[src/rtl/oam_dma_ctrl_if.sv]
// Bus bundle between the CPU core, the memory map and the sprite DMA engine.
// No logic: carries the CPU request, the DMA bus drive and the memory read-return.
// Timing of every field is defined by oam_dma_ctrl.
interface oam_dma_ctrl_if;
    // CPU outputs observed by the DMA engine
    logic [15:0] cpu_addr;
    logic [7:0]  cpu_dout;
    logic        cpu_rnw;
    // Memory-map read data returned during DMA read cycles
    logic [7:0]  bus_din;
    // DMA engine outputs
    logic        cpu_rdy;
    logic        bus_sel;
    logic [15:0] bus_addr;
    logic [7:0]  bus_dout;
    logic        bus_rnw;
    logic        dma_busy;

    // DMA engine view
    modport slave (
        input  cpu_addr, cpu_dout, cpu_rnw, bus_din,
        output cpu_rdy, bus_sel, bus_addr, bus_dout, bus_rnw, dma_busy
    );

    // CPU / memory-map view
    modport master (
        output cpu_addr, cpu_dout, cpu_rnw, bus_din,
        input  cpu_rdy, bus_sel, bus_addr, bus_dout, bus_rnw, dma_busy
    );
endinterface

[src/rtl/oam_dma_ctrl.sv]
// Sprite DMA: a CPU write to TRIGGER_ADDR halts the CPU and copies one 256-byte page to OAM_DATA_ADDR.
// Latency: DMA owns the bus from the cycle after the trigger; 513 or 514 cycles depending on cycle parity.
// Backpressure: none accepted; the CPU is stalled via cpu_rdy and all CPU activity is ignored while busy.
module oam_dma_ctrl #(
    parameter logic [15:0] TRIGGER_ADDR  = 16'h4014,
    parameter logic [15:0] OAM_DATA_ADDR = 16'h2004,
    parameter int          XFER_LEN      = 256
) (
    input  logic          clk_ph1,
    input  logic          rst,
    oam_dma_ctrl_if.slave bus
);

    // The source address is {page, idx}, so the index must be exactly one byte wide.
    localparam int             IDX_W    = $clog2(XFER_LEN);
    localparam logic [IDX_W-1:0] LAST_IDX = IDX_W'(XFER_LEN - 1);

    typedef enum logic [2:0] {
        S_IDLE  = 3'd0,
        S_HALT  = 3'd1,
        S_ALIGN = 3'd2,
        S_READ  = 3'd3,
        S_WRITE = 3'd4
    } state_t;

    state_t           state;
    logic [IDX_W-1:0] idx;
    logic [7:0]       page;
    logic [7:0]       data_reg;
    logic             parity;
    logic             trigger;

    // A CPU write cycle addressed to the trigger register; reads of it do nothing.
    assign trigger = (bus.cpu_rnw == 1'b0) && (bus.cpu_addr == TRIGGER_ADDR);

    // Free-running even/odd cycle marker; only reset can clear it.
    always_ff @(posedge clk_ph1) begin
        if (rst) begin
            parity <= 1'b0;
        end else begin
            parity <= ~parity;
        end
    end

    // Transfer sequencer: halt, optional align, then 256 read/write pairs.
    always_ff @(posedge clk_ph1) begin
        if (rst) begin
            state    <= S_IDLE;
            idx      <= '0;
            page     <= 8'h00;
            data_reg <= 8'h00;
        end else begin
            case (state)
                S_IDLE: begin
                    if (trigger) begin
                        page  <= bus.cpu_dout;
                        idx   <= '0;
                        state <= S_HALT;
                    end
                end
                S_HALT: begin
                    // Reads must land on even cycles; an extra dummy read fixes odd alignment.
                    if (parity) begin
                        state <= S_READ;
                    end else begin
                        state <= S_ALIGN;
                    end
                end
                S_ALIGN: begin
                    state <= S_READ;
                end
                S_READ: begin
                    data_reg <= bus.bus_din;
                    state    <= S_WRITE;
                end
                S_WRITE: begin
                    if (idx == LAST_IDX) begin
                        idx   <= '0;
                        state <= S_IDLE;
                    end else begin
                        idx   <= idx + 1'b1;
                        state <= S_READ;
                    end
                end
                default: begin
                    state <= S_IDLE;
                end
            endcase
        end
    end

    // Bus drive decoded straight from registered state so a DMA cycle starts on the edge.
    always_comb begin
        bus.cpu_rdy  = 1'b1;
        bus.bus_sel  = 1'b0;
        bus.bus_addr = 16'h0000;
        bus.bus_dout = data_reg;
        bus.bus_rnw  = 1'b1;
        bus.dma_busy = 1'b0;
        case (state)
            S_HALT, S_ALIGN: begin
                bus.cpu_rdy  = 1'b0;
                bus.bus_sel  = 1'b1;
                bus.dma_busy = 1'b1;
                bus.bus_addr = {page, 8'h00};
            end
            S_READ: begin
                bus.cpu_rdy  = 1'b0;
                bus.bus_sel  = 1'b1;
                bus.dma_busy = 1'b1;
                bus.bus_addr = {page, idx};
            end
            S_WRITE: begin
                bus.cpu_rdy  = 1'b0;
                bus.bus_sel  = 1'b1;
                bus.dma_busy = 1'b1;
                bus.bus_rnw  = 1'b0;
                bus.bus_addr = OAM_DATA_ADDR;
            end
            default: begin
                bus.cpu_rdy  = 1'b1;
            end
        endcase
    end

endmodule

[src/flat_wrapper.sv]
// flat-port wrapper written by rule: the top's interface ports become plain ports
module oam_dma_ctrl_flat 
#(
    parameter logic [15:0] TRIGGER_ADDR  = 16'h4014,
    parameter logic [15:0] OAM_DATA_ADDR = 16'h2004,
    parameter int          XFER_LEN      = 256
)
  (clk_ph1, rst, bus_cpu_addr, bus_cpu_dout, bus_cpu_rnw, bus_bus_din, bus_cpu_rdy, bus_bus_sel, bus_bus_addr, bus_bus_dout, bus_bus_rnw, bus_dma_busy);
  oam_dma_ctrl_if bus_i ();
  input  logic clk_ph1;
  input  logic rst;
  input wire logic [$bits(bus_i.cpu_addr)-1:0] bus_cpu_addr;
  input wire logic [$bits(bus_i.cpu_dout)-1:0] bus_cpu_dout;
  input wire logic [$bits(bus_i.cpu_rnw)-1:0] bus_cpu_rnw;
  input wire logic [$bits(bus_i.bus_din)-1:0] bus_bus_din;
  output wire logic [$bits(bus_i.cpu_rdy)-1:0] bus_cpu_rdy;
  output wire logic [$bits(bus_i.bus_sel)-1:0] bus_bus_sel;
  output wire logic [$bits(bus_i.bus_addr)-1:0] bus_bus_addr;
  output wire logic [$bits(bus_i.bus_dout)-1:0] bus_bus_dout;
  output wire logic [$bits(bus_i.bus_rnw)-1:0] bus_bus_rnw;
  output wire logic [$bits(bus_i.dma_busy)-1:0] bus_dma_busy;
  assign bus_i.cpu_addr = bus_cpu_addr;
  assign bus_i.cpu_dout = bus_cpu_dout;
  assign bus_i.cpu_rnw = bus_cpu_rnw;
  assign bus_i.bus_din = bus_bus_din;
  assign bus_cpu_rdy = bus_i.cpu_rdy;
  assign bus_bus_sel = bus_i.bus_sel;
  assign bus_bus_addr = bus_i.bus_addr;
  assign bus_bus_dout = bus_i.bus_dout;
  assign bus_bus_rnw = bus_i.bus_rnw;
  assign bus_dma_busy = bus_i.dma_busy;
  oam_dma_ctrl #(.TRIGGER_ADDR(TRIGGER_ADDR), .OAM_DATA_ADDR(OAM_DATA_ADDR), .XFER_LEN(XFER_LEN)) u_core (.clk_ph1(clk_ph1), .rst(rst), .bus(bus_i));
endmodule
[config.mk]
export PLATFORM = ihp-sg13g2
export DESIGN_NAME = oam_dma_ctrl_flat
export DESIGN_NICKNAME = d
export VERILOG_FILES = /design/src/rtl/oam_dma_ctrl_if.sv /design/src/rtl/oam_dma_ctrl.sv /design/src/flat_wrapper.sv
export SDC_FILE = /design/constraint.sdc
export NUM_CORES = 1
export LEC_CHECK = 0
export BUFFER_PORTS_ARGS = -buffer_cell sg13g2_buf_1
export CAP_MARGIN = 20
export CORE_MARGIN = 20
export CORE_UTILIZATION = 35
export CTS_CLUSTER_DIAMETER = 50
export DETAILED_ROUTE_END_ITERATION = 8
export SETUP_SLACK_MARGIN = 0.15
export SYNTH_ARGS = -nofsm -noshare
export SYNTH_HDL_FRONTEND = slang
export SYNTH_SLANG_ARGS = --single-unit
[constraint.sdc]
create_clock -name clk_ph1 -period 1.1 [get_ports clk_ph1]
set_input_delay 0.275 -clock clk_ph1 [delete_from_list [all_inputs] [get_ports clk_ph1]]
set_output_delay 0.275 -clock clk_ph1 [all_outputs]
set_load 0.03 [all_outputs]
# Yosys cells after proc, flatten, opt, wreduce, memory -nomap -nowiden
# Cells that the tools add are included.
[totals] reg_bits=28 in_bits=35 output_inout_bits=28
[op_classes] addsub=1 eq_ne=7 n_mux=11 bitwise=2 n_reduce_logical=7
[ops] operator="16-bit one-hot mux with 3 select lines" n=1
[ops] operator="16-bit by 15-bit equality test with 1-bit output (second input constant)" n=1
[ops] operator="8-bit two-way mux" n=2
[ops] operator="8-bit one-hot mux with 2 select lines" n=1
[ops] operator="3-bit one-hot mux with 5 select lines" n=1
[ops] operator="8-bit by 1-bit adder with 8-bit output (second input constant)" n=1
[ops] operator="8-bit equality test (second input constant)" n=1
[ops] operator="3-bit by 2-bit equality test with 1-bit output (second input constant)" n=2
[ops] operator="1-bit two-way mux" n=4
[ops] operator="2-bit AND reduction" n=2
[ops] operator="4-bit OR reduction" n=1
[ops] operator="3-bit by 1-bit equality test with 1-bit output (second input constant)" n=1
[ops] operator="3-bit equality test (second input constant)" n=1
[ops] operator="3-bit zero test" n=1
[ops] operator="3-bit two-way mux" n=1
[ops] operator="2-bit two-way mux" n=1
[ops] operator="2-bit by 1-bit inequality test with 1-bit output (second input constant)" n=1
[ops] operator="1-bit NOT" n=2
[ops] operator="2-bit nonzero test" n=1
[ops] operator="2-bit OR reduction" n=1
[ops] operator="1-bit logical AND" n=1

# Longest topological paths before layout
# Gate-level depths: netlist of the first run.
[logic_depth] depth_word=4 mapped_depth=7

# Worst setup path after synthesis of the first run
# OpenSTA, ideal clock, no wires.
[synth_timing] path_kind="flip-flop to output port" from="reg u_core.state[0]" to="out bus_cpu_rdy" t_arrival_ns=0.870 required_ns=0.825 setup_slack_ns=-0.045 path_stages_with_launch=4 cell_sequence="dfrbpq_1 > nor2_1 > xnor2_1 > inv_1"
[synth_between] elab_chain_cells=3
[synth_rtl] item="start: declaration" line_no="oam_dma_ctrl.sv:26" source="state_t state;"
[synth_rtl] item="start signal: assignment" line_no="oam_dma_ctrl.sv:48" source="state <= S_IDLE;"
[synth_rtl] item="start signal: assignment" line_no="oam_dma_ctrl.sv:58" source="state <= S_HALT;"
[synth_rtl] item="start signal: assignment" line_no="oam_dma_ctrl.sv:64" source="state <= S_READ;"
[synth_rtl] item="3-bit by 1-bit equality test with 1-bit output (tied with other cells)" line_no="oam_dma_ctrl.sv:100" source="case (state)"
[synth_rtl] item="4-bit OR reduction (no source line) (*)"
[synth_rtl] item="1-bit two-way mux (*)" line_no="oam_dma_ctrl.sv:100"
[synth_rtl] item="end: declaration" line_no="flat_wrapper.sv:16" source="output wire logic [$bits(bus_i.cpu_rdy)-1:0] bus_cpu_rdy;"
# Every way passes the cells marked *; elsewhere a longest branch is shown, timed or not.

# Worst setup path in the final report of the first run
[layout_timing] from="reg u_core.state[0]" to="out bus_dma_busy"
[layout_between] elab_chain_cells=3
[layout_rtl] item="3-bit by 1-bit equality test with 1-bit output (tied with other cells)" line_no="oam_dma_ctrl.sv:100"
[layout_rtl] item="4-bit OR reduction (no source line) (*)"
[layout_rtl] item="1-bit two-way mux (*)" line_no="oam_dma_ctrl.sv:100"
[layout_rtl] item="end: declaration" line_no="flat_wrapper.sv:21" source="output wire logic [$bits(bus_i.dma_busy)-1:0] bus_dma_busy;"
# Marked as above.

==> flow_metrics.py, run 1 <==
metrics = {
    "critical_path": {
        "critical_path.slowest_cell": "dfrbpq_2",
        "rr_worst_depth": 9,
        "timing.critical_path.max_delay_family": "buffers and inverters",
        "startpoint_type": "flip-flop",
        "type_of_element_capturing_the_critical_path": "primary output",
        "worst-r2r-setup-slack_ns": -0.01,
        "worst-path-buf-inv": 2,
        "path_cells": "nor2_2 -> buf_1 -> xnor2_1 -> buf_2",
        "critPathRequiredTime_ns": 0.82,
        "cp_slowest_stage_delay_ns": 0.20,
        "rr_startpoint": "u_core.state[0]",
        "worstPathArrival_ns": 0.89,
        "worst_r2r_endpoint": "u_core.idx[6]",
        "timing.critical_path.fanout_max": 4,
        "timing.setup.critical_path_class": "flip-flop to primary output",
    },
    "synth": {
        "synth_top_cell_by_area": "dfrbpq_1",
        "ys.warnings.count": 1,
        "synthesized_instance_count": 160,
        "synth.lib_cells_used.distinct": 25,
        "yosys_register_bits": 28,
        "synthesis.area_per_instance_um2": 16.6,
        "mappedNetlistArea_um2": 2660,
        "synth_seq_area_share": 0.516,
        "netlist.area_leader.share": 0.516,
        "synthTopCellsByArea": "dfrbpq_1 (52%), and2_1 (11%), a21oi_1 (6.1%), mux2_1 (5.5%), nand2_1 (4.9%)",
    },
    "status": {
        "violations": "setup timing",
        "status": "complete, but fails checks",
    },
    "clocking": {
        "clkTransAtPathRegs_ns": 0.05,
        "tritoncts": "built",
        "ctsHtreeMaxLevel": 2,
        "cts.hold.buffers_added": 0,
        "clock_path_buffers": 2,
        "cts_inserted_buffers": 5,
        "count_of_clock_tree_sinks": 28,
        "clkLatencyLatePin_ns": 0.20,
        "clock-root-buffer": "buf_4",
    },
    "pwr": {
        "combinationalPowerShare": 0.163,
        "power_per_cell_area_nw_per_um2": 508,
        "power.share.clock": 0.190,
        "switching_share": 0.198,
        "power_w": 0.00219,
        "vdd.ir_drop.worst_mv": 3.73,
        "intPower_w": 0.00176,
        "switching_power_w": 0.000434,
        "power.static_leakage_nw": 213,
        "p_seq_frac": 0.647,
    },
    "placement": {
        "dpl_worst_slack_ns": -0.203,
        "placement.io_buffers": 62,
        "dpl.hpwl_um": 4830,
        "gp_congestion": 0.518,
    },
    "floorplan": {
        "die-area_um2": 16200,
        "floorplan.io_pins": 63,
        "core-area_um2": 7220,
        "placement_rows": 22,
        "initial_utilization": 0.368,
        "die_width_um": 127,
        "tapCellCount": 0,
        "die-height_um": 127,
    },
    "drt": {
        "totalWireLength_um": 6440,
        "metal3WireLength_um": 2330,
        "via_per_inst": 4.74,
        "number_of_nets_with_antenna_violations_after_routing": 0,
        "first_iter_violations": 30,
        "detailroute.wirelength.metal4_um": 38,
        "route.detailed.wl_per_inst_um": 22.1,
        "vias": 1384,
        "detailedRoute.firstPassIterationCount": 4,
        "drc_errors_left": 0,
        "wl_metal2_um": 4080,
    },
    "worst_hold_path": {
        "hold_path_startpoint": "bus_bus_din[4]",
        "hp-class": "input pin to flip-flop",
        "min_to": "u_core.bus.bus_dout[4]",
        "timing.hold.worst_path_depth": 3,
    },
    "cells_and_area": {
        "final_net_count": 326,
        "layout-drive-gt1-share": 0.339,
        "final_core_util": 0.597,
        "flow.area_growth_from_synthesis_pct": 62.1,
        "num_antenna_cells": 0,
        "fillerInstances": 402,
    },
    "sta": {
        "final.period_utilization": 1.06,
        "timing.final.hold_violations": 0,
        "timing.fmax_mhz": 855,
        "setup_ws_ns": -0.0697,
        "post-route-min-period_ns": 1.17,
        "fin_worst_hold_slack_ns": 0.244,
        "timing.final.setup_violations": 23,
        "setup_total_negative_slack_ns": -0.482,
        "relSlewSlack": 0.916,
        "rsz_0062_raised_after_global_routing": "yes",
        "final.setup_skew_ns": 0.00610,
        "worst-slew-pin-transition_ns": 0.212,
        "max_fanout_violation_count": 0,
        "timing.final.max_slew_violations": 0,
    },
    "global_routing": {
        "vias_in_the_first_global_route": 1447,
        "grt_pass1_wl_um": 9600,
        "grt_remaining_overflow": 0,
        "grt_util_all_layers": 0.0551,
        "grt_antenna_before_repair": 0,
        "grt_max_degree": 9,
    },
    "job": {
        "maxCapViolCount": 0,
    },
}
==> per-layer routing <==
layer | vias up | global-route usage | part of all wire
Metal1 | 793 | - | -
Metal2 | 582 | 0.159 | 0.63
Metal3 | 9 | 0.0727 | 0.36
Metal4 | 0 | 0 | 0.0059
Metal5 | - | 0 | 0
==> final cells by class <==
cell class                      instances  area (um2)  share of cell area
Multi-Input combinational cell        119        1380               0.320
Sequential cell                        28        1380               0.321
Timing Repair Buffer                  106        1230               0.285
Tie cell                               28         203              0.0471
Inverter                                3        23.6             0.00547
Clock buffer                            8        94.3              0.0219
==> power groups by stage <==
stage | combinational [W] | clock [W] | sequential, W
after floorplan | 0.000175 | 0 | 0.00144
after global placement | 0.000279 | 0 | 0.00144
after detailed placement | 0.000280 | 0 | 0.00144
after CTS | 0.000334 | 0.000429 | 0.00142
after global routing | 0.000389 | 0.000464 | 0.00142
final | 0.000358 | 0.000416 | 0.00142
==> layout by cell type (no fill, tap or decap), drive strengths merged <==
master    n
nor2      7
nor2b     3
nand2b    3
nand2    18
buf     114
or2       2
o21ai     3
xnor2     1
nor3      8
inv       3
nand4     2
nand3     3
and3      2
a21o      3
tiehi    28
dfrbpq   28
a21oi    18
xor2      1
mux2      8
and2     32
nor4      1
and4      4
==> worst reg2reg max path, stage delays in order (launching register included) <==
cell,delay [ns]
dfrbpq_2,0.20
nor2_2,0.10
and2_2,0.15
buf_1,0.09
buf_2,0.08
buf_2,0.08
nand3_1,0.10
buf_1,0.10
nand3_1,0.05
a21oi_2,0.06
==> sequential cells by signal, summed over array words and instances (netlist names) <==
signal	cells
u_core.page	8
u_core.bus.bus_dout	8
u_core.idx	8
u_core.parity	1
u_core.state	3
==> stage by stage <==
step / area [um2] / std cells
after detailed placement: 3470 / 264
final: 4310 / 292
after floorplan: 2940 / 187
after global routing: 4310 / 292
after global placement: 3470 / 264
after CTS: 4080 / 286
==> worst max-delay path by stage <==
stage | startpoint | end | slack, ns | cells after the start
3_5_place_dp | bus_cpu_addr[11] | u_core.idx[5] | -0.20 | 8
3_3_place_gp | bus_cpu_addr[11] | u_core.page[7] | -0.18 | 7
2_1_floorplan | bus_cpu_addr[11] | u_core.page[5] | -0.02 | 6
4_1_cts | u_core.state[0] | bus_dma_busy | -0.07 | 4
6_report | u_core.state[0] | bus_dma_busy | -0.07 | 4
5_1_grt | u_core.state[1] | bus_dma_busy | -0.16 | 4
==> Yosys cell counts <==
cell      instances
nor3_1            8
or2_1             2
buf_2             1
a21oi_1          18
nor2b_1           3
buf_1             6
xnor2_1           1
nand3_1           3
and4_1            4
nand2b_1          3
tiehi             1
and3_1            2
nand2_1          18
nor4_2            1
dfrbpq_1         28
buf_8             1
o21ai_1           3
a21o_1            3
nand4_1           2
mux2_1            8
and2_1           32
xor2_1            1
inv_1             3
nor2_1            7
buf_4             1
==> cells by family (layout without fill, tap and decap cells) <==
logic type,Yosys count,in the layout,synth area share
AND/OR/NAND/NOR,85,85,0.290
flip-flops,28,28,0.516
AO/OA/AOI/OAI,24,24,0.0859
buffers and inverters,12,117,0.0402
multiplexers,8,8,0.0546
XOR/XNOR,2,2,0.0109
other,1,28,0.00273
==> repair_timing <==
action                     4_1_cts  5_1_grt
gates resized for setup         85       30
setup endpoints to repair       36       46
setup buffers                   14        6
pin swaps                       28       16
(Power assumes the default switching activity.)
==> run 2: changes to the inputs <==
--- a/config.mk
+++ b/config.mk
@@ -8,10 +8,13 @@
 export BUFFER_PORTS_ARGS = -buffer_cell sg13g2_buf_1
 export CAP_MARGIN = 20
 export CORE_MARGIN = 20
-export CORE_UTILIZATION = 35
+export CORE_UTILIZATION = 40
 export CTS_CLUSTER_DIAMETER = 50
 export DETAILED_ROUTE_END_ITERATION = 8
+export PLACE_DENSITY = 0.7
+export REMOVE_ABC_BUFFERS = 1
 export SETUP_SLACK_MARGIN = 0.15
+export SKIP_LAST_GASP = 1
 export SYNTH_ARGS = -nofsm -noshare
 export SYNTH_HDL_FRONTEND = slang
 export SYNTH_SLANG_ARGS = --single-unit
==> run 2 against run 1 <==
  * Critical endpoint is now bus_bus_addr[8]
  * Non-clock buffer count is 4 lower
  * Combinational power is 9.2% lower
  * Worst hold slack better by 0.0040 ns
  * First-iteration DRC count is 47% higher
  * The flow still finishes with violations (setup timing)
  * Largest power group unchanged
  * Critical path type unchanged
==> flow_metrics.py, run 2 (same netlist as run 1, synthesis figures left out) <==
metrics = {
    "critical_path": {
        "crit_start": "u_core.state[1]",
        "cp_slowest_stage_delay_ns": 0.21,
        "startpoint_type": "flip-flop",
        "worst-path-buf-inv": 2,
        "rr_startpoint": "u_core.state[0]",
        "critical_path.slowest_cell": "dfrbpq_2",
        "timing.setup.critical_path_class": "flip-flop to primary output",
        "worst-r2r-setup-slack_ns": 0.06,
        "timing.critical_path.depth": 5,
        "cp_common_cell": "nor2_2",
        "timing.critical_path.fanout_max": 7,
        "crit_path_end": "bus_bus_addr[8]",
        "type_of_element_capturing_the_critical_path": "primary output",
        "worst_r2r_endpoint": "u_core.idx[1]",
        "worstPathArrival_ns": 0.87,
        "rr_worst_depth": 7,
        "critPathRequiredTime_ns": 0.82,
        "path_cells": "nor2_2 -> buf_1 -> nor2_2 -> and2_1 -> buf_8",
        "timing.critical_path.max_delay_family": "simple AND/OR/NAND/NOR gates",
    },
    "status": {
        "violations": "setup timing",
        "status": "complete, but fails checks",
    },
    "pwr": {
        "power.static_leakage_nw": 162,
        "power_per_cell_area_nw_per_um2": 529,
        "power_w": 0.00212,
        "vdd.ir_drop.worst_mv": 3.07,
    },
    "sta": {
        "relSlewSlack": 0.932,
        "timing.fmax_mhz": 873,
        "post-route-min-period_ns": 1.15,
        "timing.final.max_slew_violations": 0,
        "timing.final.hold_violations": 0,
        "setup_total_negative_slack_ns": -0.487,
        "timing.final.setup_violations": 20,
        "final.period_utilization": 1.04,
        "max_fanout_violation_count": 0,
        "worst-slew-pin-transition_ns": 0.171,
        "rsz_0062_raised_after_global_routing": "yes",
        "setup_ws_ns": -0.0458,
        "final.setup_skew_ns": 0.00496,
    },
    "floorplan": {
        "die_width_um": 122,
        "placement_rows": 20,
        "core-area_um2": 6130,
        "die-height_um": 122,
        "floorplan.io_pins": 63,
        "initial_utilization": 0.434,
        "die-area_um2": 14800,
        "tapCellCount": 0,
    },
    "cells_and_area": {
        "final_net_count": 322,
        "fin_area_um2": 4000,
        "flow.area_growth_from_synthesis_pct": 50.5,
        "fillerInstances": 307,
        "layout.cells.most_common_list": "buf_1 (69), and2_1 (30), tiehi (28), dfrbpq_1 (22), buf_8 (17)",
        "num_antenna_cells": 0,
        "layout_commonest_cell": "buf_1",
        "final_core_util": 0.653,
        "layout-drive-gt1-share": 0.221,
    },
    "drt": {
        "totalWireLength_um": 5810,
        "via_per_inst": 4.84,
        "vias": 1379,
        "first_iter_violations": 44,
        "number_of_nets_with_antenna_violations_after_routing": 0,
        "route.detailed.wl_per_inst_um": 20.4,
        "drc_errors_left": 0,
        "detailedRoute.firstPassIterationCount": 4,
    },
    "clocking": {
        "cts_inserted_buffers": 5,
        "clock-root-buffer": "buf_4",
        "ctsHtreeMaxLevel": 2,
        "clkTransAtPathRegs_ns": 0.05,
        "clock_path_buffers": 2,
        "clkLatencyLatePin_ns": 0.19,
        "tritoncts": "built",
        "count_of_clock_tree_sinks": 28,
    },
    "global_routing": {
        "vias_in_the_first_global_route": 1373,
        "grt_remaining_overflow": 0,
        "grt_max_degree": 9,
        "grt_util_all_layers": 0.0528,
        "grt_antenna_before_repair": 0,
        "grt_pass1_wl_um": 8530,
    },
    "worst_hold_path": {
        "hp-class": "input pin to flip-flop",
    },
    "job": {
        "maxCapViolCount": 0,
    },
    "placement": {
        "gp_congestion": 0.600,
        "placement.io_buffers": 62,
        "dpl_worst_slack_ns": -0.173,
        "placedInstanceArea_um2": 3430,
        "dpl.hpwl_um": 4450,
    },
}
[run 2: stage by stage]
stage                     hold WS (ns)  std cells
after floorplan                  0.230        178
after global placement           0.252        264
after detailed placement         0.254        264
after CTS                        0.240        278
after global routing             0.238        285
final                            0.248        285
[run 2: how the worst min path moves through the flow]
| stage | start | endpoint | slack (ns) | cells past startpoint |
|---|---|---|---|---|
| after floorplan | u_core.parity | u_core.parity | 0.23 | 1 |
| after global placement | u_core.parity | u_core.parity | 0.25 | 1 |
| after detailed placement | u_core.parity | u_core.parity | 0.25 | 1 |
| after CTS | bus_bus_din[7] | u_core.bus.bus_dout[7] | 0.24 | 3 |
| after global routing | bus_bus_din[7] | u_core.bus.bus_dout[7] | 0.24 | 3 |
| final | bus_bus_din[5] | u_core.bus.bus_dout[5] | 0.25 | 3 |
[run 2: final cells by class]
cell class              count  area (um2)  share of cell area
tie cells                  28         203              0.0508
repair buffers            102        1060               0.266
flip-flops and latches     28        1380               0.345
multi-input cells         119        1260               0.315
clock buffers               5        72.6              0.0181
inverters                   3        21.8             0.00544
[run 2: power breakdown]
part	internal [W]	total (W)	switching, W
registers	0.00141	0.00142	0.0000124
logic	0.000135	0.000325	0.000190
clock network	0.000168	0.000374	0.000205
total	0.00171	0.00212	0.000408
[run 2: tightest hold or removal path: stages]
cell and delay [ns]:
buf_1 0.05, nand2_1 0.03, a21oi_1 0.05
[run 2: per-layer routing]
| metal | vias to the layer above | wire length (um) | share of wire | track usage |
|---|---|---|---|---|
| Metal5 | - | 0 | 0 | 0 |
| Metal4 | 0 | 31 | 0.0053 | 0 |
| Metal3 | 10 | 2570 | 0.44 | 0.0839 |
| Metal2 | 589 | 3220 | 0.55 | 0.133 |
| Metal1 | 780 | - | - | - |
[run 2: timing repair]
item | in CTS | in global routing
endpoints found under the setup margin | 37 | 44
hold buffers | 0 | 0
gates resized for setup | 70 | 15
pin swaps | 21 | 8
setup buffers | 9 | 7
==> run 3: changes to the inputs <==
--- a/config.mk
+++ b/config.mk
@@ -8,13 +8,13 @@
 export BUFFER_PORTS_ARGS = -buffer_cell sg13g2_buf_1
 export CAP_MARGIN = 20
 export CORE_MARGIN = 20
-export CORE_UTILIZATION = 40
+export CORE_UTILIZATION = 45
 export CTS_CLUSTER_DIAMETER = 50
 export DETAILED_ROUTE_END_ITERATION = 8
-export PLACE_DENSITY = 0.7
+export GPL_TIMING_DRIVEN = 0
+export PLACE_DENSITY = 0.77
 export REMOVE_ABC_BUFFERS = 1
 export SETUP_SLACK_MARGIN = 0.15
-export SKIP_LAST_GASP = 1
 export SYNTH_ARGS = -nofsm -noshare
 export SYNTH_HDL_FRONTEND = slang
 export SYNTH_SLANG_ARGS = --single-unit
==> run 3 against run 2 <==
  * The run still ends with setup timing unresolved
  * Via count is 7.5% higher
  * Cell area is 5.8% higher
  * First-iteration DRC count is 41% higher
  * Worst hold slack worse by 0.0023 ns
  * Critical path depth is 2 higher
  * Die area is 7.5% lower
  * Utilization is 12 points higher
  * Total power is 0.69% higher
  * Clock-buffer cell count stayed put
  * Largest cell class unchanged
==> flow_metrics.py, run 3 (same netlist as run 1, synthesis figures left out) <==
metrics = {
    "critical_path": {
        "startpoint_type": "flip-flop",
        "type_of_element_capturing_the_critical_path": "primary output",
        "rr_startpoint": "u_core.state[1]",
        "rr_worst_depth": 13,
        "timing.critical_path.fanout_max": 7,
        "worst_r2r_endpoint": "u_core.bus.bus_dout[2]",
        "worstPathArrival_ns": 1.01,
        "timing.setup.critical_path_class": "flip-flop to primary output",
        "critPathRequiredTime_ns": 0.82,
        "worst-r2r-setup-slack_ns": -0.12,
    },
    "placement": {
        "gp_congestion": 0.597,
        "placement.io_buffers": 62,
        "dpl.hpwl_um": 4510,
        "dpl_worst_slack_ns": -0.500,
    },
    "cells_and_area": {
        "final_net_count": 333,
        "layout_commonest_cell": "buf_1",
        "layout.area.seq_um2": 1380,
        "num_antenna_cells": 0,
        "multi_input_area_um2": 1270,
        "fillerInstances": 239,
        "layout.cells.most_common_list": "buf_1 (74), and2_1 (31), tiehi (28), buf_8 (21), dfrbpq_1 (21)",
        "flow.area_growth_from_synthesis_pct": 59.3,
        "layout-drive-gt1-share": 0.240,
    },
    "worst_hold_path": {
        "timing.hold.worst_path_depth": 3,
        "hold_path_startpoint": "bus_bus_din[4]",
        "min_to": "u_core.bus.bus_dout[4]",
        "hp-class": "input pin to flip-flop",
    },
    "floorplan": {
        "die-height_um": 117,
        "die_width_um": 117,
        "tapCellCount": 0,
        "die-area_um2": 13700,
        "placement_rows": 19,
        "floorplan.io_pins": 63,
        "initial_utilization": 0.485,
        "core-area_um2": 5480,
    },
    "sta": {
        "final.setup_skew_ns": 0.00412,
        "worst-slew-pin-transition_ns": 0.219,
        "timing.final.setup_violations": 27,
        "timing.final.max_slew_violations": 0,
        "timing.fmax_mhz": 780,
        "post-route-min-period_ns": 1.28,
        "timing.final.hold_violations": 0,
        "max_fanout_violation_count": 0,
        "final.period_utilization": 1.17,
        "setup_total_negative_slack_ns": -2.35,
        "rsz_0062_raised_after_global_routing": "yes",
        "setup_ws_ns": -0.182,
        "relSlewSlack": 0.913,
    },
    "job": {
        "maxCapViolCount": 0,
    },
    "pwr": {
        "power_w": 0.00213,
        "vdd.ir_drop.worst_mv": 6.09,
        "power_per_cell_area_nw_per_um2": 503,
        "power.static_leakage_nw": 113,
    },
    "clocking": {
        "ctsHtreeMaxLevel": 2,
        "clkLatencyLatePin_ns": 0.20,
        "clock-root-buffer": "buf_4",
        "cts_inserted_buffers": 5,
        "clkTransAtPathRegs_ns": 0.05,
        "cts.hold.buffers_added": 0,
        "count_of_clock_tree_sinks": 28,
        "tritoncts": "built",
        "clock_path_buffers": 2,
    },
    "status": {
        "status": "complete, but fails checks",
        "violations": "setup timing",
    },
    "drt": {
        "vias": 1482,
        "number_of_nets_with_antenna_violations_after_routing": 0,
        "drc_errors_left": 0,
        "route.detailed.wl_per_inst_um": 23.0,
        "first_iter_violations": 62,
        "totalWireLength_um": 6810,
        "via_per_inst": 5.01,
        "detailedRoute.firstPassIterationCount": 4,
    },
    "global_routing": {
        "grt_util_all_layers": 0.0676,
        "grt_antenna_before_repair": 0,
        "grt_pass1_wl_um": 10300,
        "grt_max_degree": 9,
        "vias_in_the_first_global_route": 1537,
        "grt_remaining_overflow": 0,
    },
}
[run 3: cell count changes in the layout (fill, tap and decap cells not counted), sizes merged]
| cell | delta |
|---|---|
| buf | +11 |
[run 3: where the power goes]
part           internal, W  switching [W]  total (W)
sequential         0.00141      0.0000133    0.00142
combinational     0.000145       0.000196   0.000341
clock             0.000168       0.000203   0.000371
total              0.00172       0.000412    0.00213
[run 3: repair_timing]
action / in CTS / in global routing
setup buffers: 29 / 13
pin swaps: 23 / 9
resized for setup: 100 / 11
setup endpoints to repair: 45 / 44
cloned: 0 / 0
[run 3: worst max path at each step]
stage                     cells after the start  slack [ns]              from         endpoint
final                                         7       -0.18   u_core.state[1]  bus_bus_addr[2]
after global routing                          7       -0.24   u_core.state[1]  bus_bus_addr[2]
after CTS                                     6       -0.09   u_core.state[0]  bus_bus_addr[6]
after detailed placement                      7       -0.50  bus_cpu_addr[11]    u_core.idx[4]
after global placement                        6       -0.78  bus_cpu_addr[11]    u_core.idx[4]
after floorplan                               5       -0.36  bus_cpu_addr[11]    u_core.idx[1]
[run 3: stage by stage]
stage	cell area, um2	util	hold WS [ns]	std cells
4_1_cts	4100	0.748	0.242	283
3_3_place_gp	3220	0.587	0.247	240
5_1_grt	4240	0.773	0.240	296
2_1_floorplan	2770	-	0.230	178
3_5_place_dp	3280	0.598	0.250	249
6_report	4240	0.773	0.246	296
[run 3: layout make-up]
class,count,share of cell area
Inverter,3,0.00514
Multi-Input combinational cell,119,0.300
Timing Repair Buffer,113,0.303
Clock buffer,5,0.0171
Sequential cell,28,0.327
Tie cell,28,0.0480
[run 3: critical path, stage by stage, from the launching register on]
cell      delay [ns]
dfrbpq_2        0.21
nand2_2         0.07
nor2_2          0.08
buf_2           0.10
buf_8           0.08
buf_16          0.07
a21o_1          0.12
buf_8           0.09
[run 3: per-layer routing]
| metal | up-vias | wire length, um | track usage |
|---|---|---|---|
| Metal1 | 801 | - | - |
| Metal4 | 0 | 50 | 0 |
| Metal2 | 665 | 3880 | 0.178 |
| Metal3 | 16 | 2880 | 0.102 |
| Metal5 | - | 0 | 0 |
